The PDK used here is IHP SG13G2 with a modified .lib file: the timing, capacitance and power values were changed, while the .lef, .gds and wire RC files are unchanged. All results below are for the modified .lib, and differ from what the original PDK gives.

## src/rtl/booth_r8_decode_acc_pkg.sv

```systemverilog
// Shared definitions for the radix-8 Booth digit path: digit code map, FSM states, digit weight.
// Latency: n/a (constants only).
// Backpressure: n/a.
package booth_pkg;

  // Bits of multiplier covered by one radix-8 digit (weight 8 = 2**3).
  localparam int BOOTH_DIG_BITS = 3;

  // Digit codes; each negative code is the bitwise complement of its positive twin.
  localparam logic [3:0] BOOTH_P0 = 4'b0101;
  localparam logic [3:0] BOOTH_P1 = 4'b0001;
  localparam logic [3:0] BOOTH_P2 = 4'b0010;
  localparam logic [3:0] BOOTH_P3 = 4'b0100;
  localparam logic [3:0] BOOTH_P4 = 4'b1000;
  localparam logic [3:0] BOOTH_N0 = 4'b1010;
  localparam logic [3:0] BOOTH_N1 = 4'b1110;
  localparam logic [3:0] BOOTH_N2 = 4'b1101;
  localparam logic [3:0] BOOTH_N3 = 4'b1011;
  localparam logic [3:0] BOOTH_N4 = 4'b0111;

  // Accumulator FSM states.
  typedef logic [1:0] booth_state_t;
  localparam booth_state_t ST_IDLE  = 2'd0;
  localparam booth_state_t ST_ACCUM = 2'd1;
  localparam booth_state_t ST_DONE  = 2'd2;

endpackage

```

## src/rtl/booth_r8_decode_acc_if.sv

```systemverilog
// Bundle between the digit source / writeback side and the Booth decode-accumulator.
// Latency: n/a (wires only).
// Backpressure: DIG_READY qualifies DIG_VALID; START is only honoured while the block is idle.
// master: drives START, MCAND, DIG_VALID, DIG_CODE; observes DIG_READY, BUSY, PROD, PROD_VALID, ERR.
// slave : the accumulator, the mirror image of master.
interface booth_r8_decode_acc_if #(
  parameter int MCAND_W = 16,
  parameter int NDIG    = 6
) ();
  localparam int PROD_W = MCAND_W + booth_pkg::BOOTH_DIG_BITS * NDIG;

  logic                      START;
  logic signed [MCAND_W-1:0] MCAND;
  logic                      DIG_VALID;
  logic [3:0]                DIG_CODE;
  logic                      DIG_READY;
  logic                      BUSY;
  logic signed [PROD_W-1:0]  PROD;
  logic                      PROD_VALID;
  logic                      ERR;

  modport master (
    output START, MCAND, DIG_VALID, DIG_CODE,
    input  DIG_READY, BUSY, PROD, PROD_VALID, ERR
  );

  modport slave (
    input  START, MCAND, DIG_VALID, DIG_CODE,
    output DIG_READY, BUSY, PROD, PROD_VALID, ERR
  );
endinterface

```

## src/rtl/booth_r8_digit_dec.sv

```systemverilog
// Combinational decode of a 4-bit radix-8 Booth digit code into sign, one-hot magnitude select, zero, illegal.
// Latency: 0 cycles (pure combinational).
// Backpressure: none.
// Ports: code in; neg, sel1..sel4 (one-hot magnitude), zero (+0/-0), illegal (6 unused codes) out.
module booth_r8_digit_dec
  import booth_pkg::*;
(
  input  logic [3:0] code,
  output logic       neg,
  output logic       sel1,
  output logic       sel2,
  output logic       sel3,
  output logic       sel4,
  output logic       zero,
  output logic       illegal
);

  always_comb begin
    neg     = 1'b0;
    sel1    = 1'b0;
    sel2    = 1'b0;
    sel3    = 1'b0;
    sel4    = 1'b0;
    zero    = 1'b0;
    illegal = 1'b0;
    case (code)
      BOOTH_P0: zero = 1'b1;
      BOOTH_P1: sel1 = 1'b1;
      BOOTH_P2: sel2 = 1'b1;
      BOOTH_P3: sel3 = 1'b1;
      BOOTH_P4: sel4 = 1'b1;
      BOOTH_N0: begin neg = 1'b1; zero = 1'b1; end
      BOOTH_N1: begin neg = 1'b1; sel1 = 1'b1; end
      BOOTH_N2: begin neg = 1'b1; sel2 = 1'b1; end
      BOOTH_N3: begin neg = 1'b1; sel3 = 1'b1; end
      BOOTH_N4: begin neg = 1'b1; sel4 = 1'b1; end
      default:  illegal = 1'b1;
    endcase
  end

endmodule

```

## src/rtl/booth_r8_decode_acc.sv

```systemverilog
// Radix-8 Booth receive side: decodes LSD-first digit codes, accumulates digit*MCAND*8^i, emits signed product.
// Latency: START->first digit accept 1 cycle; last accept->PROD_VALID 1 cycle; min op NDIG+2 cycles.
// Backpressure: DIG_READY high only in ACCUM; DIG_VALID low stalls with all state held.
// Ports: CLK, RST (async, active-high); bus (slave modport): START/MCAND in, DIG_VALID/DIG_CODE/DIG_READY
//        digit handshake, BUSY, PROD/PROD_VALID result, ERR illegal-code flag.
// Build option: BOOTH_DIG_CHECK_EN enables sticky ERR on illegal codes; otherwise ERR is tied low.
module booth_r8_decode_acc
  import booth_pkg::*;
#(
  parameter int MCAND_W = 16,
  parameter int NDIG    = 6
) (
  input  logic                 CLK,
  input  logic                 RST,
  booth_r8_decode_acc_if.slave bus
);

  localparam int PROD_W = MCAND_W + BOOTH_DIG_BITS * NDIG;
  localparam int PP_W   = MCAND_W + 3;
  localparam int CNT_W  = $clog2(NDIG + 1);

  booth_state_t              state_q, state_d;
  logic signed [MCAND_W-1:0] mcand_q, mcand_d;
  logic signed [MCAND_W+1:0] mcand3_q, mcand3_d;
  logic signed [PROD_W-1:0]  acc_q, acc_d;
  logic signed [PROD_W-1:0]  prod_q, prod_d;
  logic [CNT_W-1:0]          cnt_q, cnt_d;

  logic dec_neg, dec_sel1, dec_sel2, dec_sel3, dec_sel4, dec_zero, dec_illegal;
  logic dig_acc;

  logic signed [PP_W-1:0]    mc_ext, mag, pp;
  logic signed [PROD_W-1:0]  pp_sh;
  logic signed [MCAND_W+1:0] mc2;
  logic [7:0]                sh_amt;

  booth_r8_digit_dec u_dec (
    .code    (bus.DIG_CODE),
    .neg     (dec_neg),
    .sel1    (dec_sel1),
    .sel2    (dec_sel2),
    .sel3    (dec_sel3),
    .sel4    (dec_sel4),
    .zero    (dec_zero),
    .illegal (dec_illegal)
  );

  assign dig_acc = (state_q == ST_ACCUM) && bus.DIG_VALID;

  // Partial product, then placed at weight 8^cnt within the product width.
  always_comb begin
    mc_ext = PP_W'(mcand_q);
    mag    = '0;
    // Zero/illegal codes never assert a select; the guard makes "contributes 0" explicit.
    if (!dec_zero && !dec_illegal) begin
      if (dec_sel1)      mag = mc_ext;
      else if (dec_sel2) mag = mc_ext <<< 1;
      else if (dec_sel3) mag = PP_W'(mcand3_q);
      else if (dec_sel4) mag = mc_ext <<< 2;
    end
    pp     = dec_neg ? -mag : mag;
    sh_amt = 8'(cnt_q) * 8'(BOOTH_DIG_BITS);
    pp_sh  = PROD_W'(pp) <<< sh_amt;
  end

  always_comb begin
    state_d  = state_q;
    mcand_d  = mcand_q;
    mcand3_d = mcand3_q;
    acc_d    = acc_q;
    cnt_d    = cnt_q;
    prod_d   = prod_q;
    mc2      = (MCAND_W + 2)'(bus.MCAND);
    case (state_q)
      ST_IDLE: begin
        if (bus.START) begin
          state_d  = ST_ACCUM;
          mcand_d  = bus.MCAND;
          // 3*MCAND formed once here so the +/-3 digits need no adder in the digit path.
          mcand3_d = mc2 + (mc2 <<< 1);
          acc_d    = '0;
          cnt_d    = '0;
        end
      end
      ST_ACCUM: begin
        if (dig_acc) begin
          acc_d = acc_q + pp_sh;
          cnt_d = cnt_q + CNT_W'(1);
          if (cnt_q == CNT_W'(NDIG - 1)) begin
            state_d = ST_DONE;
            prod_d  = acc_q + pp_sh;
          end
        end
      end
      ST_DONE:  state_d = ST_IDLE;
      default:  state_d = ST_IDLE;
    endcase
  end

  always_ff @(posedge CLK or posedge RST) begin
    if (RST) begin
      state_q  <= ST_IDLE;
      mcand_q  <= '0;
      mcand3_q <= '0;
      acc_q    <= '0;
      cnt_q    <= '0;
      prod_q   <= '0;
    end else begin
      state_q  <= state_d;
      mcand_q  <= mcand_d;
      mcand3_q <= mcand3_d;
      acc_q    <= acc_d;
      cnt_q    <= cnt_d;
      prod_q   <= prod_d;
    end
  end

`ifdef BOOTH_DIG_CHECK_EN
  logic err_q, err_d;

  // Sticky from the first illegal accept until the next accepted START.
  always_comb begin
    err_d = err_q;
    if ((state_q == ST_IDLE) && bus.START) err_d = 1'b0;
    else if (dig_acc && dec_illegal)       err_d = 1'b1;
  end

  always_ff @(posedge CLK or posedge RST) begin
    if (RST) err_q <= 1'b0;
    else     err_q <= err_d;
  end

  assign bus.ERR = err_q;
`else
  assign bus.ERR = 1'b0;
`endif

  assign bus.DIG_READY  = (state_q == ST_ACCUM);
  assign bus.BUSY       = (state_q != ST_IDLE);
  assign bus.PROD_VALID = (state_q == ST_DONE);
  assign bus.PROD       = prod_q;

endmodule
```

## src/flat_wrapper.sv

```systemverilog
// flat-port wrapper written by rule: the top's interface ports become plain ports
module booth_r8_decode_acc_flat import booth_pkg::*;
#(
  parameter int MCAND_W = 16,
  parameter int NDIG    = 6
)
  (CLK, RST, bus_START, bus_MCAND, bus_DIG_VALID, bus_DIG_CODE, bus_DIG_READY, bus_BUSY, bus_PROD, bus_PROD_VALID, bus_ERR);
  booth_r8_decode_acc_if #(.MCAND_W(MCAND_W), .NDIG(NDIG)) bus_i ();
  input  logic CLK;
  input  logic RST;
  input wire logic [$bits(bus_i.START)-1:0] bus_START;
  input wire logic [$bits(bus_i.MCAND)-1:0] bus_MCAND;
  input wire logic [$bits(bus_i.DIG_VALID)-1:0] bus_DIG_VALID;
  input wire logic [$bits(bus_i.DIG_CODE)-1:0] bus_DIG_CODE;
  output wire logic [$bits(bus_i.DIG_READY)-1:0] bus_DIG_READY;
  output wire logic [$bits(bus_i.BUSY)-1:0] bus_BUSY;
  output wire logic [$bits(bus_i.PROD)-1:0] bus_PROD;
  output wire logic [$bits(bus_i.PROD_VALID)-1:0] bus_PROD_VALID;
  output wire logic [$bits(bus_i.ERR)-1:0] bus_ERR;
  assign bus_i.START = bus_START;
  assign bus_i.MCAND = bus_MCAND;
  assign bus_i.DIG_VALID = bus_DIG_VALID;
  assign bus_i.DIG_CODE = bus_DIG_CODE;
  assign bus_DIG_READY = bus_i.DIG_READY;
  assign bus_BUSY = bus_i.BUSY;
  assign bus_PROD = bus_i.PROD;
  assign bus_PROD_VALID = bus_i.PROD_VALID;
  assign bus_ERR = bus_i.ERR;
  booth_r8_decode_acc #(.MCAND_W(MCAND_W), .NDIG(NDIG)) u_core (.CLK(CLK), .RST(RST), .bus(bus_i));
endmodule
```

## config.mk

```make
export PLATFORM = ihp-sg13g2
export DESIGN_NAME = booth_r8_decode_acc_flat
export DESIGN_NICKNAME = d
export VERILOG_FILES = /design/src/rtl/booth_r8_decode_acc_pkg.sv /design/src/rtl/booth_r8_decode_acc_if.sv /design/src/rtl/booth_r8_digit_dec.sv /design/src/rtl/booth_r8_decode_acc.sv /design/src/flat_wrapper.sv
export SDC_FILE = /design/constraint.sdc
export NUM_CORES = 1
export LEC_CHECK = 0
export ABC_CLOCK_PERIOD_IN_PS = 8600
export BUFFER_PORTS_ARGS = -buffer_cell sg13g2_buf_4
export CELL_PAD_IN_SITES_DETAIL_PLACEMENT = 1
export CELL_PAD_IN_SITES_GLOBAL_PLACEMENT = 2
export CORE_MARGIN = 20
export CORE_UTILIZATION = 40
export DETAILED_ROUTE_END_ITERATION = 10
export GPL_TIMING_DRIVEN = 0
export LIB_FILES = /design/modified/sg13g2_stdcell_typ_1p20V_25C.lib
export PLACE_DENSITY = 0.81
export SLEW_MARGIN = 20
export SYNTH_ARGS = -nofsm -noshare
export SYNTH_HDL_FRONTEND = slang
export SYNTH_HIERARCHICAL = 1
export SYNTH_SLANG_ARGS = --single-unit
```

## constraint.sdc

```tcl
create_clock -name CLK -period 8.6 [get_ports CLK]
set_input_delay 0 -clock CLK [delete_from_list [all_inputs] [get_ports CLK]]
set_output_delay 0 -clock CLK [all_outputs]
set_load 0.05 [all_outputs]
```

## ihp-sg13g2_excerpts/config.mk

```make
# From ihp-sg13g2/config.mk (excerpt)
# A value set with ?= is a default, which the design's own settings replace.
export DONT_USE_CELLS += \
sg13g2_lgcp_1 \
sg13g2_sighold \
sg13g2_slgcp_1 \
sg13g2_dfrbp_2
export IO_PLACER_V ?= Metal2
export IO_PLACER_H ?= Metal3
export CORE_MARGIN ?= 17.5
export PLACE_DENSITY ?= 0.65
export MIN_ROUTING_LAYER    ?= Metal2
export MAX_ROUTING_LAYER    ?= Metal5
```

## ihp-sg13g2_excerpts/tech.lef

```lef
# From ihp-sg13g2/lef/sg13g2_tech.lef (excerpt)
LAYER Metal1
  TYPE ROUTING ;
  DIRECTION HORIZONTAL ;
  PITCH 0.42 ;
  WIDTH 0.16 ;
END Metal1
LAYER Metal2
  TYPE ROUTING ;
  DIRECTION VERTICAL ;
  PITCH 0.48 ;
  WIDTH 0.20 ;
END Metal2
LAYER Metal3
  TYPE ROUTING ;
  DIRECTION HORIZONTAL ;
  PITCH 0.42 ;
  WIDTH 0.20 ;
END Metal3
LAYER Metal4
  TYPE ROUTING ;
  DIRECTION VERTICAL ;
  PITCH 0.48 ;
  WIDTH 0.20 ;
END Metal4
LAYER Metal5
  TYPE ROUTING ;
  DIRECTION HORIZONTAL ;
  PITCH 0.42 ;
  WIDTH 0.20 ;
END Metal5
# From ihp-sg13g2/lef/sg13g2_stdcell.lef (excerpt)
SITE CoreSite
  CLASS CORE ;
  SIZE 0.48 BY 3.78 ;
END CoreSite
```

## ihp-sg13g2_excerpts/setRC.tcl

```tcl
# From ihp-sg13g2/setRC.tcl (excerpt)
# kohm/um and pF/um, for estimates until the routed wires are extracted.
set_layer_rc -layer Metal2 -resistance 2.53519E-03 -capacitance 1.69121E-04
set_layer_rc -layer Metal3 -resistance 1.54329E-03 -capacitance 1.82832E-04
set_layer_rc -layer Metal4 -resistance 6.31424E-04 -capacitance 1.66454E-04
set_layer_rc -layer Metal5 -resistance 6.84051E-04 -capacitance 8.57431E-05
set_wire_rc -signal -resistance 2.07259E-03 -capacitance 1.73072E-04
set_wire_rc -clock -resistance 2.48603E-03 -capacitance 1.44812E-04
```

## ihp-sg13g2_excerpts/modified/cells.lib

```liberty
/* modified .lib: these are not the original PDK's values */
/* An excerpt, not the whole library; the values are the modified ones that the flow read. It holds,
   for a selection of cell families, the type with the most instances after synthesis of the first
   run. Some cells of the worst setup path after layout of the first run are included. Delay tables
   are given for some arcs of that path, cut to the rows and columns near its slews and loads. Of an
   arc's conditions, only those that set its delay on the path are kept. Further tables are
   examples, with their first few index points only. Other cells, attributes and tables are omitted.
   */
/* /design/modified/sg13g2_stdcell_typ_1p20V_25C.lib (modified) */
library (sg13g2_stdcell_typ_1p20V_25C) {
  delay_model : table_lookup;
  capacitive_load_unit (1,pf);
  leakage_power_unit : "1pW";
  time_unit : "1ns";
  voltage_unit : "1V";
  input_threshold_pct_fall : 50;
  input_threshold_pct_rise : 50;
  nom_voltage : 1.2;
  output_threshold_pct_fall : 50;
  output_threshold_pct_rise : 50;
  slew_lower_threshold_pct_fall : 20;
  slew_lower_threshold_pct_rise : 20;
  slew_upper_threshold_pct_fall : 80;
  slew_upper_threshold_pct_rise : 80;
  power_lut_template (POWER_7x7ds1) {
    variable_1 : input_transition_time;
    variable_2 : total_output_net_capacitance;
  }
  lu_table_template (TIMING_DELAY_7x7ds1) {
    variable_1 : input_net_transition;
    variable_2 : total_output_net_capacitance;
  }
  power_lut_template (passive_POWER_7x1ds1) {
    variable_1 : input_transition_time;
  }
  cell (sg13g2_a21oi_1) {
    area : 9.072;
    cell_leakage_power : 105.319;
    pin (Y) {
      direction : "output";
      function : "!((A1*A2)+B1)";
    }
    pin (A1) {
      direction : "input";
      capacitance : 0.00286322;
      rise_capacitance : 0.00283662;
      fall_capacitance : 0.00288982;
    }
    pin (A2) {
      direction : "input";
      capacitance : 0.00289702;
      rise_capacitance : 0.00294103;
      fall_capacitance : 0.002853;
    }
    pin (B1) {
      direction : "input";
      capacitance : 0.00273438;
      rise_capacitance : 0.00280136;
      fall_capacitance : 0.0026674;
    }
  }
  cell (sg13g2_a221oi_1) {
    area : 14.5152;
    pin (Y) {
      direction : "output";
      function : "!((A1*A2)+(B1*B2)+C1)";
      timing () {
        related_pin : "A1";
        timing_sense : negative_unate;
        timing_type : combinational;
        when : "(A2 * B1 * !B2 * !C1)";
        cell_rise (TIMING_DELAY_7x7ds1) {
          index_1 ("0.0186, 0.0966");
          index_2 ("0.001, 0.0234");
          values ( \
            "0.166592, 0.479466", \
            "0.210814, 0.526968" \
          );
        }
      }
    }
    pin (A1) {
      direction : "input";
      capacitance : 0.00281822;
      rise_capacitance : 0.00279419;
      fall_capacitance : 0.00284226;
    }
    pin (A2) {
      direction : "input";
      capacitance : 0.00285235;
      rise_capacitance : 0.00289822;
      fall_capacitance : 0.00280648;
    }
    pin (B1) {
      direction : "input";
      capacitance : 0.0027783;
      rise_capacitance : 0.0027704;
      fall_capacitance : 0.00278621;
    }
    pin (B2) {
      direction : "input";
      capacitance : 0.00286956;
      rise_capacitance : 0.00293099;
      fall_capacitance : 0.00280814;
    }
    pin (C1) {
      direction : "input";
      capacitance : 0.0027131;
      rise_capacitance : 0.0027867;
      fall_capacitance : 0.00263951;
    }
  }
  cell (sg13g2_and2_1) {
    area : 9.072;
    cell_leakage_power : 253.202;
    pin (X) {
      direction : "output";
      function : "(A*B)";
    }
    pin (A) {
      direction : "input";
      capacitance : 0.00272054;
      rise_capacitance : 0.00272248;
      fall_capacitance : 0.00271859;
    }
    pin (B) {
      direction : "input";
      capacitance : 0.00271365;
      rise_capacitance : 0.00277077;
      fall_capacitance : 0.00265653;
    }
  }
  cell (sg13g2_and4_1) {
    area : 14.5152;
    pin (X) {
      direction : "output";
      function : "(A*B*C*D)";
      timing () {
        related_pin : "A";
        timing_sense : positive_unate;
        timing_type : combinational;
        cell_fall (TIMING_DELAY_7x7ds1) {
          index_1 ("0.174, 0.3294");
          index_2 ("0.001, 0.0234");
          values ( \
            "0.147644, 0.220452", \
            "0.186451, 0.264741" \
          );
        }
      }
    }
    pin (A) {
      direction : "input";
      capacitance : 0.00253565;
      rise_capacitance : 0.00252135;
      fall_capacitance : 0.00254996;
    }
    pin (B) {
      direction : "input";
      capacitance : 0.0026705;
      rise_capacitance : 0.00270738;
      fall_capacitance : 0.0026336;
    }
    pin (C) {
      direction : "input";
      capacitance : 0.00266557;
      rise_capacitance : 0.00271242;
      fall_capacitance : 0.00261873;
    }
    pin (D) {
      direction : "input";
      capacitance : 0.00267409;
      rise_capacitance : 0.00273104;
      fall_capacitance : 0.00261713;
    }
  }
  cell (sg13g2_buf_1) {
    area : 7.2576;
    cell_leakage_power : 188.642;
    pin (X) {
      direction : "output";
      function : "A";
    }
    pin (A) {
      direction : "input";
      capacitance : 0.0024671;
      rise_capacitance : 0.00249908;
      fall_capacitance : 0.00243511;
    }
  }
  cell (sg13g2_buf_4) {
    area : 14.5152;
    pin (X) {
      direction : "output";
      function : "A";
      timing () {
        related_pin : "A";
        timing_sense : positive_unate;
        timing_type : combinational;
        cell_fall (TIMING_DELAY_7x7ds1) {
          index_1 ("0.0186, 0.0966");
          index_2 ("0.001, 0.0936, 0.156");
          values ( \
            "0.108654, 0.220364, 0.281983", \
            "0.17373, 0.287196, 0.349087" \
          );
        }
      }
    }
    pin (A) {
      direction : "input";
      capacitance : 0.00403534;
      rise_capacitance : 0.00420653;
      fall_capacitance : 0.00386417;
    }
  }
  cell (sg13g2_dfrbpq_1) {
    area : 48.9888;
    cell_leakage_power : 622.83;
    pin (Q) {
      direction : "output";
      function : "IQ";
      timing () {
        related_pin : "CLK";
        timing_sense : non_unate;
        timing_type : rising_edge;
        cell_rise (TIMING_DELAY_7x7ds1) {
          index_1 ("0.0186, 0.0966");
          index_2 ("0.001, 0.0234, 0.039");
          values ( \
            "0.146933, 0.208263, 0.24898", \
            "0.18225, 0.24412, 0.284946" \
          );
        }
      }
    }
    pin (CLK) {
      direction : "input";
      capacitance : 0.00276968;
      rise_capacitance : 0.00296935;
      fall_capacitance : 0.00253673;
      internal_power () {
        rise_power (passive_POWER_7x1ds1) {
          index_1 ("0.0186, 0.0966, 0.174");
          values ( \
            "0.0133666, 0.0128992, 0.0129311" \
          );
        }
      }
    }
    pin (D) {
      direction : "input";
      capacitance : 0.00141962;
      rise_capacitance : 0.00140953;
      fall_capacitance : 0.00142972;
    }
    pin (RESET_B) {
      direction : "input";
      capacitance : 0.00508666;
      rise_capacitance : 0.00509659;
      fall_capacitance : 0.00507838;
    }
    ff (IQ,IQN) {
      clear : "RESET_B'";
      clocked_on : "CLK";
      next_state : "D";
    }
  }
  cell (sg13g2_inv_1) {
    area : 5.4432;
    cell_leakage_power : 68.0435;
    pin (Y) {
      direction : "output";
      function : "!(A)";
      timing () {
        related_pin : "A";
        timing_sense : negative_unate;
        timing_type : combinational;
        cell_rise (TIMING_DELAY_7x7ds1) {
          index_1 ("0.0186, 0.0966");
          index_2 ("0.001, 0.0234");
          values ( \
            "0.0322866, 0.133288", \
            "0.0625384, 0.199985" \
          );
        }
      }
    }
    pin (A) {
      direction : "input";
      capacitance : 0.00295347;
      rise_capacitance : 0.00300678;
      fall_capacitance : 0.00290018;
    }
  }
  cell (sg13g2_mux2_1) {
    area : 18.144;
    cell_leakage_power : 288.217;
    pin (X) {
      direction : "output";
      function : "(!S*A0)+(S*A1)";
      timing () {
        related_pin : "A1";
        timing_sense : positive_unate;
        timing_type : combinational;
        cell_rise (TIMING_DELAY_7x7ds1) {
          index_1 ("0.0966, 0.174, 0.3294");
          index_2 ("0.001, 0.0234");
          values ( \
            "0.165664, 0.281668", \
            "0.199859, 0.319777", \
            "0.248229, 0.376555" \
          );
        }
      }
    }
    pin (A0) {
      direction : "input";
      capacitance : 0.00266933;
      rise_capacitance : 0.00271009;
      fall_capacitance : 0.00262856;
    }
    pin (A1) {
      direction : "input";
      capacitance : 0.00276923;
      rise_capacitance : 0.00280982;
      fall_capacitance : 0.00272863;
    }
    pin (S) {
      direction : "input";
      capacitance : 0.0048483;
      rise_capacitance : 0.00489273;
      fall_capacitance : 0.00480387;
    }
  }
  cell (sg13g2_nand2_1) {
    area : 7.2576;
    cell_leakage_power : 144.617;
    pin (Y) {
      direction : "output";
      function : "!(A*B)";
      internal_power () {
        related_pin : "B";
        rise_power (POWER_7x7ds1) {
          index_1 ("0.0186, 0.0966");
          index_2 ("0.001, 0.0234, 0.039");
          values ( \
            "0.00278132, 0.00299168, 0.00295649", \
            "0.0025638, 0.00279759, 0.002805" \
          );
        }
      }
    }
    pin (A) {
      direction : "input";
      capacitance : 0.00320338;
      rise_capacitance : 0.00324968;
      fall_capacitance : 0.00315708;
    }
    pin (B) {
      direction : "input";
      capacitance : 0.00330571;
      rise_capacitance : 0.00343659;
      fall_capacitance : 0.00317482;
    }
  }
  cell (sg13g2_nand3_1) {
    area : 9.072;
    pin (Y) {
      direction : "output";
      function : "!(A*B*C)";
      timing () {
        related_pin : "A";
        timing_sense : negative_unate;
        timing_type : combinational;
        cell_fall (TIMING_DELAY_7x7ds1) {
          index_1 ("0.0966, 0.174, 0.3294");
          index_2 ("0.001, 0.0234");
          values ( \
            "0.0701148, 0.219252", \
            "0.0864895, 0.254852", \
            "0.109227, 0.314319" \
          );
        }
      }
    }
    pin (A) {
      direction : "input";
      capacitance : 0.00319654;
      rise_capacitance : 0.00323647;
      fall_capacitance : 0.00315662;
    }
    pin (B) {
      direction : "input";
      capacitance : 0.00334053;
      rise_capacitance : 0.00345755;
      fall_capacitance : 0.00322352;
    }
    pin (C) {
      direction : "input";
      capacitance : 0.00330688;
      rise_capacitance : 0.00344128;
      fall_capacitance : 0.00317248;
    }
  }
  cell (sg13g2_nor2_1) {
    area : 7.2576;
    cell_leakage_power : 92.0451;
    pin (Y) {
      direction : "output";
      function : "!(A+B)";
    }
    pin (A) {
      direction : "input";
      capacitance : 0.00288865;
      rise_capacitance : 0.00286157;
      fall_capacitance : 0.00291572;
    }
    pin (B) {
      direction : "input";
      capacitance : 0.00277311;
      rise_capacitance : 0.00284313;
      fall_capacitance : 0.00270307;
    }
  }
  cell (sg13g2_nor2_2) {
    area : 10.8864;
    pin (Y) {
      direction : "output";
      function : "!(A+B)";
      timing () {
        related_pin : "A";
        timing_sense : negative_unate;
        timing_type : combinational;
        cell_rise (TIMING_DELAY_7x7ds1) {
          index_1 ("0.174, 0.3294, 0.6408");
          index_2 ("0.001, 0.0234, 0.039");
          values ( \
            "0.093238, 0.200913, 0.261969", \
            "0.110802, 0.248104, 0.318329", \
            "0.129442, 0.317066, 0.40641" \
          );
        }
      }
    }
    pin (A) {
      direction : "input";
      capacitance : 0.00551315;
      rise_capacitance : 0.00546972;
      fall_capacitance : 0.00555659;
    }
    pin (B) {
      direction : "input";
      capacitance : 0.0053241;
      rise_capacitance : 0.00546356;
      fall_capacitance : 0.00518463;
    }
  }
  cell (sg13g2_o21ai_1) {
    area : 9.072;
    cell_leakage_power : 241.882;
    pin (Y) {
      direction : "output";
      function : "!((A1+A2)*B1)";
      timing () {
        related_pin : "A2";
        timing_sense : negative_unate;
        timing_type : combinational;
        cell_rise (TIMING_DELAY_7x7ds1) {
          index_1 ("0.0186, 0.0966");
          index_2 ("0.001, 0.0234, 0.039");
          values ( \
            "0.0555596, 0.205546, 0.307549", \
            "0.0835025, 0.239392, 0.34173" \
          );
        }
      }
      internal_power () {
        related_pin : "B1";
        rise_power (POWER_7x7ds1) {
          index_1 ("0.0186, 0.0966, 0.174");
          index_2 ("0.001, 0.0234, 0.039");
          values ( \
            "0.00267552, 0.00348686, 0.00347482", \
            "0.00243322, 0.00311398, 0.00317555", \
            "0.00266747, 0.00288545, 0.00310087" \
          );
        }
      }
    }
    pin (A1) {
      direction : "input";
      capacitance : 0.00330412;
      rise_capacitance : 0.0033949;
      fall_capacitance : 0.00321334;
    }
    pin (A2) {
      direction : "input";
      capacitance : 0.00327379;
      rise_capacitance : 0.00345699;
      fall_capacitance : 0.00309059;
    }
    pin (B1) {
      direction : "input";
      capacitance : 0.00314544;
      rise_capacitance : 0.00323363;
      fall_capacitance : 0.00305725;
    }
  }
  cell (sg13g2_or2_1) {
    area : 9.072;
    cell_leakage_power : 148.215;
    pin (X) {
      direction : "output";
      function : "(A+B)";
    }
    pin (A) {
      direction : "input";
      capacitance : 0.0029625;
      rise_capacitance : 0.00295116;
      fall_capacitance : 0.00297383;
    }
    pin (B) {
      direction : "input";
      capacitance : 0.00275654;
      rise_capacitance : 0.00281875;
      fall_capacitance : 0.00269432;
    }
  }
  cell (sg13g2_or4_2) {
    area : 16.3296;
    pin (X) {
      direction : "output";
      function : "(A+B+C+D)";
      timing () {
        related_pin : "C";
        timing_sense : positive_unate;
        timing_type : combinational;
        cell_fall (TIMING_DELAY_7x7ds1) {
          index_1 ("0.0966, 0.174");
          index_2 ("0.001, 0.0468");
          values ( \
            "0.251797, 0.363569", \
            "0.276665, 0.388741" \
          );
        }
      }
    }
    pin (A) {
      direction : "input";
      capacitance : 0.0030815;
      rise_capacitance : 0.00309432;
      fall_capacitance : 0.00306868;
    }
    pin (B) {
      direction : "input";
      capacitance : 0.00299416;
      rise_capacitance : 0.00303269;
      fall_capacitance : 0.00295562;
    }
    pin (C) {
      direction : "input";
      capacitance : 0.0029562;
      rise_capacitance : 0.00301466;
      fall_capacitance : 0.00289774;
    }
    pin (D) {
      direction : "input";
      capacitance : 0.00285367;
      rise_capacitance : 0.00297983;
      fall_capacitance : 0.00272753;
    }
  }
  cell (sg13g2_tielo) {
    area : 7.2576;
    cell_leakage_power : 79.2518;
    pin (L_LO) {
      direction : "output";
      function : "0";
    }
  }
  cell (sg13g2_xnor2_1) {
    area : 14.5152;
    cell_leakage_power : 264.883;
    pin (Y) {
      direction : "output";
      function : "!(A^B)";
      timing () {
        related_pin : "A";
        timing_sense : non_unate;
        timing_type : combinational;
        cell_rise (TIMING_DELAY_7x7ds1) {
          index_1 ("0.0186, 0.0966");
          index_2 ("0.001, 0.0234, 0.039");
          values ( \
            "0.0750666, 0.257253, 0.381359", \
            "0.113074, 0.301645, 0.426253" \
          );
        }
      }
    }
    pin (A) {
      direction : "input";
      capacitance : 0.00517205;
      rise_capacitance : 0.00520258;
      fall_capacitance : 0.00514151;
    }
    pin (B) {
      direction : "input";
      capacitance : 0.00468125;
      rise_capacitance : 0.00470084;
      fall_capacitance : 0.00466165;
    }
  }
}
```

Results with the modified .lib:
# Word-level counts from Yosys, hierarchy flattened
# Cells that the tools add are included.
op_classes:
  n_reduce_logical: 17
  n_addsub: 4
  shift: 1
  n_mul: 1
  mux: 22
  eq_ne: 16
op_table:
  columns: ["cell", "count"]
  rows:
  - ["19-bit 2-to-1 mux", 6]
  - ["34-bit 2-to-1 mux", 2]
  - ["34-bit one-hot mux with 2 select lines", 1]
  - ["34-bit adder", 1]
  - ["19-bit by 5-bit <<< shifter with 34-bit output", 1]
  - ["4-bit equality test, second input constant", 5]
  - ["19-bit negator", 1]
  - ["16-bit by 17-bit adder with 18-bit output", 1]
  - ["4-bit by 3-bit equality test with 1-bit output, second input constant", 3]
  - ["10-bit OR reduction", 1]
  - ["2-bit OR reduction", 5]
  - ["3-bit AND reduction", 3]
  - ["1-bit 2-to-1 mux", 6]
  - ["2-bit 2-to-1 mux", 3]
  - ["3-bit 2-to-1 mux", 2]
  - ["3-bit one-hot mux with 2 select lines", 1]
  - ["3-bit by 2-bit multiplier with 5-bit output, second input constant", 1]
  - ["5-bit OR reduction", 1]
  - ["4-bit by 1-bit equality test with 1-bit output, second input constant", 1]
  - ["4-bit by 2-bit equality test with 1-bit output, second input constant", 1]
  - ["2-bit by 1-bit inequality test with 1-bit output, second input constant", 2]
  - ["2-bit one-hot mux with 2 select lines", 1]
  - ["2-bit nonzero test", 2]
  - ["3-bit by 1-bit adder with 3-bit output, second input constant", 1]
  - ["8 further kinds", 9]
word_totals:
  inputBits: 24
  elab_cells: 67
  reg_bits: 107
  output_inout_bits: 38

# Depth between registers and ports, before layout
# Gate-level depths: netlist of the first run.
depth:
  ltp_word: 14
  ltp_mapped: 36
  depth_no_buf: 26

# By module
# The synthesis of the first run kept the hierarchy.
by_module_without_submodules:
  columns: ["mod", "area_each_um2", "cells_each", "seq_area_each_um2", "n_inst"]
  rows:
  - ["booth_r8_decode_acc", 18408.9, 1435, 5143.8, 1]
  - ["booth_r8_digit_dec", 263.1, 29, 0.0, 1]

# Least setup slack after synthesis of the first run
# No wires, ideal clock.
synth_path:
  path_type: "input to register"
  start: "in bus_DIG_CODE[1]"
  end: "reg u_core.acc_q[32]"
  required_time_ns: 8.480
  setup_slack_ns: 2.598
  path_buffers: 10
  cell_stages: 35
  setup_ns: 0.120
  arrival_time_ns: 5.882
  path_cell_list: "nor2b_1 nand2_1 o21ai_1 buf_16 nor2_2 buf_8 nand3_1 buf_4 a221oi_1 buf_8 and4_1 buf_2 nand3_1 buf_2 a221oi_1 or2_1 and3_1 buf_1 nor2_1 nor4_1 a21oi_1 and3_2 buf_8 a221oi_1 buf_2 nor4_1 nor4_2 nand4_1 and4_1 a221oi_1 buf_4 a221oi_1 or4_2 and2_1 mux2_1"
synth_via:
  word_cells_on_any_way: 36
  classes_between: "add/sub: 2; eq/ne: 10; shift: 1; mux: 14; reduce/logical: 9"
synth_rtl:
  columns: ["item", "line", "source"]
  rows:
  - ["start, declared", "flat_wrapper.sv:14", "input wire logic [$bits(bus_i.DIG_CODE)-1:0] bus_DIG_CODE;"]
  - ["4-bit equality test or 4-bit by 2-bit equality test with 1-bit output (tied branches)", "booth_r8_digit_dec.sv:26", "case (code)"]
  - ["2-bit OR reduction (no source line) (*)", null, null]
  - ["1-bit 2-to-1 mux (*)", "booth_r8_digit_dec.sv:26", null]
  - ["via u_core.dec_sel2", "booth_r8_decode_acc.sv:29", "logic dec_neg, dec_sel1, dec_sel2, dec_sel3, dec_sel4, dec_zero, dec_illegal;"]
  - ["19-bit 2-to-1 mux (*)", "booth_r8_decode_acc.sv:57", "else if (dec_sel2) mag = mc_ext <<< 1;"]
  - ["19-bit 2-to-1 mux (*)", "booth_r8_decode_acc.sv:56", "if (dec_sel1) mag = mc_ext;"]
  - ["19-bit 2-to-1 mux (*)", "booth_r8_decode_acc.sv:55", "if (!dec_zero && !dec_illegal) begin"]
  - ["19-bit negator", "booth_r8_decode_acc.sv:61", "pp = dec_neg ? -mag : mag;"]
  - ["19-bit 2-to-1 mux (*)", "booth_r8_decode_acc.sv:61", null]
  - ["19-bit by 5-bit <<< shifter with 34-bit output (*)", "booth_r8_decode_acc.sv:63", "pp_sh = PROD_W'(pp) <<< sh_amt;"]
  - ["34-bit adder (*)", "booth_r8_decode_acc.sv:87", "acc_d = acc_q + pp_sh;"]
  - ["34-bit 2-to-1 mux (*)", "booth_r8_decode_acc.sv:86", "if (dig_acc) begin"]
  - ["34-bit one-hot mux with 2 select lines (*)", "booth_r8_decode_acc.sv:74", "case (state_q)"]
  - ["end signal, assigned", "booth_r8_decode_acc.sv:105", "acc_q <= '0;"]
  - ["end signal, assigned", "booth_r8_decode_acc.sv:112", "acc_q <= acc_d;"]
  - ["end, declared", "booth_r8_decode_acc.sv:25", "logic signed [PROD_W-1:0] acc_q, acc_d;"]
# The timed path passes the listed nets; every way through them passes the cells marked *. The select of a mux whose other input is x is not followed.
# A chain may end at the register's enable or synchronous reset.

# Final worst setup path of the first run
layout_path:
  start: "in bus_DIG_CODE[0]"
  end: "reg u_core.acc_q[32]"
layout_via:
  word_cells_on_any_way: 36
  classes_between: "add/sub: 2; eq/ne: 10; shift: 1; mux: 14; reduce/logical: 9"
layout_rtl:
  columns: ["item", "line"]
  rows:
  - ["4-bit equality test or 4-bit by 1-bit equality test with 1-bit output (tied branches)", "booth_r8_digit_dec.sv:26"]
  - ["2-bit OR reduction (no source line) (*)", null]
  - ["1-bit 2-to-1 mux (*)", "booth_r8_digit_dec.sv:26"]
  - ["via u_core.dec_sel1", "booth_r8_decode_acc.sv:29"]
  - ["19-bit 2-to-1 mux (*)", "booth_r8_decode_acc.sv:56"]
  - ["19-bit 2-to-1 mux (*)", "booth_r8_decode_acc.sv:55"]
  - ["19-bit negator", "booth_r8_decode_acc.sv:61"]
  - ["19-bit 2-to-1 mux (*)", "booth_r8_decode_acc.sv:61"]
  - ["19-bit by 5-bit <<< shifter with 34-bit output (*)", "booth_r8_decode_acc.sv:63"]
  - ["34-bit adder (*)", "booth_r8_decode_acc.sv:87"]
  - ["34-bit 2-to-1 mux (*)", "booth_r8_decode_acc.sv:86"]
  - ["34-bit one-hot mux with 2 select lines (*)", "booth_r8_decode_acc.sv:74"]
# Marks and branches as above.

# Use of the excerpt's cells after synthesis of the first run
synth_cells_by_type:
  columns: ["lib_cell", "count", "total_area_um2"]
  rows:
  - ["o21ai_1", 192, 1741.8]
  - ["nand2_1", 179, 1299.1]
  - ["nor2_1", 124, 899.9]
  - ["dfrbpq_1", 105, 5143.8]
  - ["a21oi_1", 88, 798.3]
  - ["buf_1", 80, 580.6]
  - ["xnor2_1", 64, 929.0]
  - ["nand3_1", 64, 580.6]
  - ["inv_1", 63, 342.9]
  - ["a221oi_1", 39, 566.1]
  - ["mux2_1", 35, 635.0]
  - ["and2_1", 29, 263.1]
  - ["or2_1", 25, 226.8]
  - ["buf_4", 22, 319.3]
  - ["and4_1", 7, 101.6]
  - ["nor2_2", 3, 32.7]
  - ["or4_2", 1, 16.3]
  - ["tielo", 1, 7.3]
  - ["types not in the excerpt (25)", 343, 4187.6]
  - ["all cells", 1464, 18671.9]

# Worst setup path after layout of the first run, arc by arc
# Extracted parasitics: loads include the wires, and delays are computed at the effective capacitance, not at the whole load.
layout_path_start:
  path_type: "input to register"
  port_arrival_ns: 0.0000
layout_arcs:
  columns: ["lib_cell", "pins", "edges", "input_wire_delay_ns", "in_slew_ns", "fanout", "output_load_pF", "arc_delay_ns"]
  rows:
  - ["buf_4", "A -> X", "fall -> fall", 0.0001, 0.0002, 7, 0.0274, 0.1249]
  - ["nor2b_2", "B_N -> Y", "fall -> fall", 0.0001, 0.0590, 3, 0.0134, 0.1317]
  - ["nand2_1", "A -> Y", "fall -> rise", 0.0001, 0.0503, 1, 0.0042, 0.0420]
  - ["o21ai_1", "B1 -> Y", "rise -> fall", 0.0000, 0.0372, 1, 0.0113, 0.0770]
  - ["buf_8", "A -> X", "fall -> fall", 0.0001, 0.0821, 2, 0.0142, 0.1705]
  - ["buf_1", "A -> X", "fall -> fall", 0.0000, 0.0401, 8, 0.0407, 0.2709]
  - ["nor2_2", "A -> Y", "fall -> rise", 0.0002, 0.2272, 1, 0.0111, 0.1524]
  - ["buf_8", "A -> X", "rise -> rise", 0.0001, 0.1044, 2, 0.0202, 0.1805]
  - ["buf_1", "A -> X", "rise -> rise", 0.0001, 0.0473, 8, 0.0433, 0.3182]
  - ["nand3_1", "A -> Y", "rise -> fall", 0.0003, 0.3153, 1, 0.0051, 0.1444]
  - ["buf_2", "A -> X", "fall -> fall", 0.0001, 0.1120, 6, 0.0259, 0.2371]
  - ["a221oi_1", "B2 -> Y", "fall -> rise", 0.0002, 0.0926, 1, 0.0055, 0.2727]
  - ["[16 not listed]", null, null, null, null, null, null, null]
  - ["a221oi_1", "A1 -> Y", "fall -> rise", 0.0002, 0.0429, 1, 0.0081, 0.2800]
  - ["buf_2", "A -> X", "rise -> rise", 0.0001, 0.2582, 5, 0.0205, 0.2932]
  - ["nor4_1", "C -> Y", "rise -> fall", 0.0004, 0.1022, 2, 0.0114, 0.1159]
  - ["nor4_2", "A -> Y", "fall -> rise", 0.0001, 0.1166, 3, 0.0169, 0.2958]
  - ["nand4_1", "B -> Y", "rise -> fall", 0.0003, 0.2513, 2, 0.0107, 0.2216]
  - ["and4_1", "A -> X", "fall -> fall", 0.0001, 0.1814, 1, 0.0057, 0.1648]
  - ["a221oi_1", "A1 -> Y", "fall -> rise", 0.0001, 0.0411, 1, 0.0123, 0.3380]
  - ["buf_4", "A -> X", "rise -> rise", 0.0002, 0.3395, 6, 0.0289, 0.3717]
  - ["a221oi_1", "A2 -> Y", "rise -> fall", 0.0004, 0.0990, 1, 0.0036, 0.1579]
  - ["or4_2", "C -> X", "fall -> fall", 0.0000, 0.1201, 3, 0.0126, 0.2877]
  - ["o21ai_1", "A2 -> Y", "fall -> rise", 0.0001, 0.0706, 1, 0.0040, 0.0950]
  - ["mux2_1", "A1 -> X", "rise -> rise", 0.0000, 0.1171, 1, 0.0028, 0.1839]
layout_capture:
  arrival_time_ns: 8.6003
  required_time_ns: 9.0904
  setup_slack_ns: 0.4902

Results with the modified .lib:
==> flow_summary.ini, run 1 <==
[clocking]
cts.sinks = 105
cts_buffer_depth = 2
clock_latency_ps = 610
cts-root-buf = buf_8
cts-buffers-inserted = 17
cts-htree-levels = 4
clk_pin_slew_ps = 70
tritoncts = built

[place]
io_buffers = 52
place.gp.congestion = 0.5402
dpl-instance-area_um2 = 20120
pre_cts_ws_ps = -230.0
hpwl_mm = 44.73

[grt]
grt_start_max_net_pins = 17
grt_use_total = 0.1104
overflow = 0
grt_antenna_before_repair = 0
grt_pass1_wl_mm = 83.22
grt_pass1_vias = 11640

[worst_hold_path]
min-delay-path-class = primary input to asynchronous set/reset pin

[die]
initial_utilization = 0.4093
core_region_area_um2 = 45620
nWellTaps = 0
die_w_um = 256.1
io_pins = 62
num_rows = 56
die_area_um2 = 65570
die-height_um = 256.1

[route]
dr.first_iter.drc_count = 773
ant_nets = 0
topRoutingLayerUsed = Metal5
wire_per_inst_um = 32.96
dr.pass1.iters = 5
wl_metal3_mm = 23.37
viasPerCell = 6.936
wl_mm = 54.87
wl_metal2_mm = 27.61
wl_metal4_mm = 3.751
drc = 0
vias = 11550

[critical_path]
cpPeakStageDelay_ps = 370
r2r_end = u_core/acc_q[32]$_DFFE_PP0P_
regToRegStartpoint = u_core/cnt_q[1]$_DFFE_PP0P_
required_ps = 9090
worstPathArrival_ps = 8600
crit_fanout = 8
crit_path_top_delay_cell = buf_4
critPathTopFamily = buffers and inverters
reg2reg_slack_ps = 780
cp-start-kind = primary input
ff2ff_path_depth = 26
worst-path-buf-inv = 14
crit_type = primary input to flip-flop
end_kind = flip-flop

[sta]
tightest_slew_ps = 739.1
rsz0062_at_grt = false
finalCritPeriodShare = 0.9430
finalSetupViolations = 0
slew_viol_final = 0
finClkSkew_ps = 7.325
max_slew_margin = 0.7053
max_freq_mhz = 123.3
drv_fanout = 1
min_period_ps = 8110
finalHoldViolCount = 0
final.setup.worst_slack_ps = 490.2

[logic_synthesis]
syn_inst = 1464
ys_types = 43
ys_seq_area_frac = 0.2755
synth-seq-cells = 105
syn_nets = 1488
yosys_warnings = 5
synth_flop_cell = dfrbpq_1
netlist_area_um2 = 18670
avgSynthCellArea_um2 = 12.76

[power]
switching_power_mw = 1.604
p_total_mw = 4.118
pwr-share-comb = 0.588
sequentialPowerShare = 0.300
p_int_mw = 2.512
p_clk_frac = 0.112
power_density_nw_per_um2 = 193.0
vdd_drop_max_mv = 3.877
power_leakage_nw = 2046
swShare = 0.3894

[run_status]
violations = max-fanout violations
status = finished with violations

[finish]
fillers = 3364
drive_above_1_share = 0.09129
layout_commonest_cell = o21ai_1
layout_common_cells = o21ai_1, nand2_1, buf_1
nets = 1684
fin_util = 0.4676
n_antenna_cell = 0
final_cell_area_um2 = 21330
area_growth_pct = 14.23

[job]
drv_cap = 0
[how the worst max path moves through the flow]
stage	depth (start not counted)	end	start	slack, ps
after floorplan	35	u_core/acc_q[32]$_DFFE_PP0P_	bus_DIG_CODE[1]	2600
after global placement	32	u_core/acc_q[32]$_DFFE_PP0P_	bus_DIG_CODE[2]	1180
after detailed placement	37	u_core/acc_q[32]$_DFFE_PP0P_	bus_DIG_CODE[0]	-230
after CTS	37	u_core/acc_q[32]$_DFFE_PP0P_	bus_DIG_CODE[0]	400
after global routing	39	u_core/acc_q[32]$_DFFE_PP0P_	bus_DIG_CODE[0]	40
final	40	u_core/acc_q[32]$_DFFE_PP0P_	bus_DIG_CODE[0]	490
[power groups by stage]
stage,registers [mW],logic [mW],clock network (mW)
after floorplan,1.33,1.65,0
after global placement,1.26,2.26,0
after detailed placement,1.26,2.36,0
after CTS,1.24,2.38,0.470
after global routing,1.26,2.62,0.490
final,1.24,2.42,0.461
[cells in the mapped netlist, drive strengths merged, types with 27 or more instances]
master,n,area share
a21o,50,0.034
a21oi,93,0.047
a221oi,39,0.030
a22oi,50,0.029
and2,30,0.015
buf,131,0.069
dfrbpq,105,0.28
inv,65,0.019
mux2,35,0.034
nand2,179,0.070
nand2b,29,0.014
nand3,64,0.031
nor2,127,0.050
nor2b,27,0.014
nor3,31,0.016
o21ai,192,0.093
xnor2,64,0.050
xor2,29,0.023
[flip-flops by register name, summed over array words and instances (netlist names)]
register and count:
u_core/cnt_q 3, u_core/mcand3_q 16, u_core/bus.PROD 34, u_core/acc_q 34, u_core/state_q 2, u_core/mcand_q 16
[layout make-up]
type | instances | area (µm²) | area share
Tie cell | 1 | 7.258 | 0.0003402
Timing Repair Buffer | 177 | 1862 | 0.08727
Clock buffer | 17 | 749.3 | 0.03513
Sequential cell | 105 | 5144 | 0.2411
Buffer | 131 | 1288 | 0.06039
Inverter | 65 | 361.1 | 0.01693
Clock inverter | 7 | 38.10 | 0.001786
Multi-Input combinational cell | 1162 | 11880 | 0.5570
[metal layers]
metal	vias up	GRT usage
Metal4	13	0.009790
Metal2	5554	0.2772
Metal3	402	0.1676
Metal1	5580	-
Metal5	-	0
[cells by family after synthesis]
family                 after synthesis  synth area share
other                                1         0.0003887
multiplexers                        41           0.04625
AO/OA/AOI/OAI                      424            0.2333
AND/OR/NAND/NOR                    604            0.2840
XOR/XNOR                            93           0.07230
flip-flops                         105            0.2755
buffers and inverters              196           0.08823
[worst register-to-register path, stage delays in order, from the launching register on]
cell      delay, ps
dfrbpq_1        180
buf_4           140
buf_1           280
inv_1           350
buf_1           310
buf_1           490
nand2_1         380
nor2_1          480
a221oi_1        580
a221oi_1        480
a221oi_1        430
a221oi_1        430
o21ai_1         110
and3_2          140
buf_8           140
a221oi_1        280
buf_2           290
nor4_1          120
nor4_2          300
nand4_1         220
and4_1          160
a221oi_1        340
buf_4           370
a221oi_1        160
or4_2           290
o21ai_1         100
mux2_1          180
[metrics by stage]
stage                     hold slack, ps  setup TNS, ps  instances
final                              102.5              0       1665
after global routing               130.0              0       1665
after CTS                          120.6              0       1656
after detailed placement           263.3         -973.4       1611
after global placement             260.5              0       1516
after floorplan                    157.9              0       1464
[what timing repair did]
item | CTS | global route
hold buffers | 21 | 0
endpoints found under the setup margin | 0 | 8
hold endpoints to repair | 32 | 0
setup buffers | 0 | 8
gates resized for setup | 0 | 6
Note: power is estimated with default switching activity, not from simulation.
==> inputs of run 2 (changes only) <==
--- a/config.mk
+++ b/config.mk
@@ -6,15 +6,15 @@
 export NUM_CORES = 1
 export LEC_CHECK = 0
 export ABC_CLOCK_PERIOD_IN_PS = 8600
-export BUFFER_PORTS_ARGS = -buffer_cell sg13g2_buf_4
 export CELL_PAD_IN_SITES_DETAIL_PLACEMENT = 1
 export CELL_PAD_IN_SITES_GLOBAL_PLACEMENT = 2
-export CORE_MARGIN = 20
-export CORE_UTILIZATION = 40
+export CORE_UTILIZATION = 42
+export CTS_BUF_LIST = sg13g2_buf_8
 export DETAILED_ROUTE_END_ITERATION = 10
+export DONT_BUFFER_PORTS = 1
 export GPL_TIMING_DRIVEN = 0
 export LIB_FILES = /design/modified/sg13g2_stdcell_typ_1p20V_25C.lib
-export PLACE_DENSITY = 0.81
+export PLACE_DENSITY = 0.82
 export SLEW_MARGIN = 20
 export SYNTH_ARGS = -nofsm -noshare
 export SYNTH_HDL_FRONTEND = slang
Results with the modified .lib:
==> run 2 against run 1 <==
Via count decreased by 4.0%. Largest power group unchanged. The flow still finishes with violations (max-fanout violations). Routed wire length decreased by 2.4%. Setup slack got worse by 5.2 ps. Clock power decreased by 35%. Final cell count decreased by 3.5%. Highest routed layer unchanged. Register-to-register slack improved by 20 ps.
==> flow_summary.ini, run 2 (synthesis gave the netlist of run 1 again) <==
[route]
viasPerCell = 6.901
dr.pass1.iters = 5
wire_per_inst_um = 33.34
drc = 0
ant_nets = 0
dr.first_iter.drc_count = 813
wl_mm = 53.54
vias = 11080

[sta]
finalSetupViolations = 0
finalCritPeriodShare = 0.9436
min_period_ps = 8115
finalHoldViolCount = 0
slew_viol_final = 0
finClkSkew_ps = 16.96
final.setup.worst_slack_ps = 484.9
rsz0062_at_grt = false
whs_ps = 56.50
max_freq_mhz = 123.2
drv_fanout = 1
max_slew_margin = 0.6661
tightest_slew_ps = 837.2

[grt]
grt_use_total = 0.1154
grt_antenna_before_repair = 0
grt_start_max_net_pins = 17
grt_pass1_wl_mm = 80.55
overflow = 0
grt_pass1_vias = 11210

[power]
p_clk_frac = 0.077
vdd_drop_max_mv = 3.513
p_total_mw = 3.870
swShare = 0.4045
power_density_nw_per_um2 = 192.3
p_int_mw = 2.303
power_leakage_nw = 1946
pwr-share-comb = 0.577
sequentialPowerShare = 0.346
switching_power_mw = 1.566

[critical_path]
end_kind = flip-flop
required_ps = 8970
cpPeakStageDelay_ps = 410
crit_path_top_delay_cell = a221oi_1
worstPathArrival_ps = 8490
crit_fanout = 8
crit_type = primary input to flip-flop
cp-start-kind = primary input
reg2reg_slack_ps = 800

[clocking]
clk_pin_slew_ps = 80
cts-htree-levels = 4
cts_buffer_depth = 2
clock_latency_ps = 490
tritoncts = built
cts.sinks = 105
cts-buffers-inserted = 17
cts-root-buf = buf_8

[finish]
layout_commonest_cell = o21ai_1
fillers = 3279
final-instance-count-excl-fill = 1606
area_growth_pct = 7.763
nets = 1625
drive_above_1_share = 0.06102
layout_common_cells = o21ai_1, nand2_1, buf_1
n_antenna_cell = 0

[die]
num_rows = 55
io_pins = 62
die_area_um2 = 60450
die_w_um = 245.9
die-height_um = 245.9
nWellTaps = 0
initial_utilization = 0.4272
core_region_area_um2 = 43710

[job]
drv_cap = 0

[place]
place.gp.congestion = 0.4987
io_buffers = 0
placed_cells = 1559
pre_cts_ws_ps = -108.7
hpwl_mm = 43.72

[worst_hold_path]
min-delay-path-class = primary input to flip-flop

[run_status]
status = finished with violations
violations = max-fanout violations
==> run 2: changes by cell type in the layout (fill, tap and decap cells not counted), sizes merged <==
cell / delta
dlygate4sd3: -5
buf: -54
==> run 2: stage by stage <==
step	util	instance area [µm²]	TNS [ps]
finish	0.4604	20120	0
global route	0.4604	20120	0
CTS	0.4590	20060	0
detailed placement	0.4430	19360	-239.4
global placement	0.4272	18670	0
floorplan	-	18670	0
==> run 2: path summary, 6_finish.rpt <==
kind / from / end / depth (start not counted)
max: bus_DIG_CODE[0] / u_core/acc_q[32]$_DFFE_PP0P_ / 39
min: bus_MCAND[9] / u_core/mcand3_q[11]$_DFFE_PP0P_ / 6
max reg2reg: u_core/cnt_q[1]$_DFFE_PP0P_ / u_core/acc_q[32]$_DFFE_PP0P_ / 27
min reg2reg: u_core/mcand3_q[13]$_DFFE_PP0P_ / u_core/mcand3_q[13]$_DFFE_PP0P_ / 2
max in group asynchronous: RST / u_core/acc_q[23]$_DFFE_PP0P_ / 5
min in group asynchronous: RST / u_core/mcand_q[9]$_DFFE_PP0P_ / 2
==> run 2: repair_timing <==
action                     in CTS  in global routing
hold buffers                   16                  0
hold endpoints to repair       26                  0
gates resized for setup         0                  4
setup buffers                   0                  5
setup endpoints to repair       0                  8
==> run 2: cell type report <==
class	count	area, µm²	area share
Buffer	131	1288	0.06402
Clock inverter	7	38.10	0.001893
Tie cell	1	7.258	0.0003607
Clock buffer	17	401.0	0.01993
Multi-Input combinational cell	1162	11880	0.5901
Timing Repair Buffer	118	1009	0.05013
Sequential cell	105	5144	0.2556
Inverter	65	361.1	0.01794
==> run 2: critical path: cells and delay by family <==
family | cells | cell delay (ps)
compound gates | 10 | 2100
xor+xnor | 1 | 210
buf+inv | 13 | 3560
mux | 1 | 180
simple gates | 14 | 2420
==> run 2: metal layers <==
metal	wire length [µm]	global-route usage	vias up
Metal1	-	-	5468
Metal2	27420	0.2891	5253
Metal3	22850	0.1742	353
Metal4	3220	0.01190	9
Metal5	51	0	-
==> run 2: power by group through the flow <==
stage / combinational (mW) / sequential [mW] / clock [mW]
finish: 2.23 / 1.34 / 0.300
global route: 2.42 / 1.36 / 0.326
CTS: 2.19 / 1.34 / 0.305
detailed placement: 2.18 / 1.36 / 0
global placement: 2.07 / 1.37 / 0
floorplan: 1.65 / 1.33 / 0
==> inputs of run 3 (changes only) <==
--- a/config.mk
+++ b/config.mk
@@ -14,6 +14,7 @@
 export DONT_BUFFER_PORTS = 1
 export GPL_TIMING_DRIVEN = 0
 export LIB_FILES = /design/modified/sg13g2_stdcell_typ_1p20V_25C.lib
+export MAX_ROUTING_LAYER = Metal4
 export PLACE_DENSITY = 0.82
 export SLEW_MARGIN = 20
 export SYNTH_ARGS = -nofsm -noshare
Results with the modified .lib:
==> run 3 against run 2 <==
Final cell count did not move. Non-clock buffer count is the same. The run still ends with max-fanout violations unresolved. Routed wire length shrank 0.20%. Largest cell class unchanged. Sequential power is essentially flat. Fmax fell by 0.22%. Register-to-register slack lost 70 ps. Highest routed layer is now Metal4. Sequential share of layout area is the same. Global-route usage up 4.4 points. Hold slack improved by 0.62 ps. Clock-buffer cell count unchanged. Setup slack worse by 18 ps. Critical path type unchanged.
==> flow_summary.ini, run 3 (synthesis gave the netlist of run 1 again) <==
[sta]
min_period_ps = 8133
finClkSkew_ps = 21.07
finalSetupViolations = 0
final.setup.worst_slack_ps = 466.7
whs_ps = 57.13
rsz0062_at_grt = false
slew_viol_final = 0
drv_fanout = 1
finalCritPeriodShare = 0.9457
tightest_slew_ps = 838.4
max_slew_margin = 0.6656
finalHoldViolCount = 0
fin_setup_tns_ps = 0
max_freq_mhz = 123.0

[run_status]
status = finished with violations
violations = max-fanout violations

[power]
p_clk_frac = 0.077
p_int_mw = 2.303
pwr-share-comb = 0.576
vdd_drop_max_mv = 3.513
switching_power_mw = 1.562
p_total_mw = 3.867
power_leakage_nw = 1946
swShare = 0.4040
sequentialPowerShare = 0.346
power_density_nw_per_um2 = 192.2

[clocking]
clock_latency_ps = 490
cts_buffer_depth = 2
tritoncts = built
clk_pin_slew_ps = 80
cts-root-buf = buf_8
cts.sinks = 105
cts-buffers-inserted = 17
cts-htree-levels = 4

[route]
ant_nets = 0
wl_metal2_mm = 27.32
wl_metal4_mm = 3.279
wl_metal3_mm = 22.83
drc = 0
topRoutingLayerUsed = Metal4
wl_mm = 53.43
dr.first_iter.drc_count = 720
wire_per_inst_um = 33.27
dr.pass1.iters = 5
vias = 11120
viasPerCell = 6.922

[critical_path]
end_kind = flip-flop
worst-path-buf-inv = 13
crit_type = primary input to flip-flop
worstPathArrival_ps = 8510
r2r_end = u_core/acc_q[32]$_DFFE_PP0P_
cp-start-kind = primary input
regToRegStartpoint = u_core/cnt_q[1]$_DFFE_PP0P_
required_ps = 8970
reg2reg_slack_ps = 730
critPathTopFamily = buffers and inverters
cpPeakStageDelay_ps = 400
ff2ff_path_depth = 27
crit_path_top_delay_cell = a221oi_1
crit_fanout = 8

[die]
die_area_um2 = 60450
nWellTaps = 0
die-height_um = 245.9
core_region_area_um2 = 43710
die_w_um = 245.9
initial_utilization = 0.4272
io_pins = 62
num_rows = 55

[place]
place.gp.congestion = 0.6150
hpwl_mm = 43.72
dpl-instance-area_um2 = 19360
io_buffers = 0
pre_cts_ws_ps = -108.7

[grt]
overflow = 0
grt_start_max_net_pins = 17
grt_pass1_vias = 11340
grt_use_total = 0.1598
grt_pass1_wl_mm = 80.70
grt_antenna_before_repair = 0

[job]
drv_cap = 0

[finish]
layout_common_cells = o21ai_1, nand2_1, buf_1
final_cell_area_um2 = 20120
layout_commonest_cell = o21ai_1
fillers = 3279
nets = 1625
drive_above_1_share = 0.06102
n_antenna_cell = 0
area_growth_pct = 7.763

[worst_hold_path]
holdPathEnd = u_core/mcand3_q[11]$_DFFE_PP0P_
worstHoldPathCells = 6
worstHoldStart = bus_MCAND[9]
min-delay-path-class = primary input to flip-flop
==> run 3: worst max path at each step <==
stage / start / end / slack [ps] / cells past startpoint
3_5_place_dp: bus_DIG_CODE[0] / u_core/acc_q[32]$_DFFE_PP0P_ / -110 / 36
5_1_grt: bus_DIG_CODE[0] / u_core/acc_q[32]$_DFFE_PP0P_ / 40 / 39
2_1_floorplan: bus_DIG_CODE[1] / u_core/acc_q[32]$_DFFE_PP0P_ / 2600 / 35
3_3_place_gp: bus_DIG_CODE[2] / u_core/acc_q[32]$_DFFE_PP0P_ / 1350 / 30
6_report: bus_DIG_CODE[0] / u_core/acc_q[32]$_DFFE_PP0P_ / 470 / 39
4_1_cts: bus_DIG_CODE[0] / u_core/acc_q[32]$_DFFE_PP0P_ / 400 / 36
==> run 3: power groups by stage <==
stage                     clock (mW)  sequential, mW  combinational [mW]
after floorplan                    0            1.33                1.65
after global placement             0            1.37                2.07
after detailed placement           0            1.36                2.18
after CTS                      0.305            1.34                2.19
after global routing           0.326            1.36                2.42
final                          0.299            1.34                2.23
==> run 3: repair_timing <==
action | in CTS | in global routing
resized for setup | 0 | 4
endpoints found under the setup margin | 0 | 8
endpoints found under the hold margin | 26 | 0
setup buffers | 0 | 5
hold buffers | 16 | 0
==> run 3: cell type report <==
class	instances	area, µm²	area share
Clock inverter	7	38.10	0.001893
Timing Repair Buffer	118	1009	0.05013
Clock buffer	17	401.0	0.01993
Buffer	131	1288	0.06402
Inverter	65	361.1	0.01794
Tie cell	1	7.258	0.0003607
Multi-Input combinational cell	1162	11880	0.5901
Sequential cell	105	5144	0.2556
==> run 3: tightest hold or removal path, cell delays in order <==
cell     delay [ps]
a22oi_1          60
inv_1            60
a22oi_1         100
o21ai_1         100
xnor2_1         140
o21ai_1          50
==> run 3: metrics by stage <==
stage,util,instances
after detailed placement,0.4430,1559
after global placement,0.4272,1464
final,0.4604,1606
after CTS,0.4590,1599
after floorplan,-,1464
after global routing,0.4604,1606
==> run 3: routing by layer <==
metal,up-vias,global-route usage
Metal1,5468,-
Metal2,5337,0.2833
Metal3,312,0.1755
Metal4,0,0.01612
Metal5,-,-
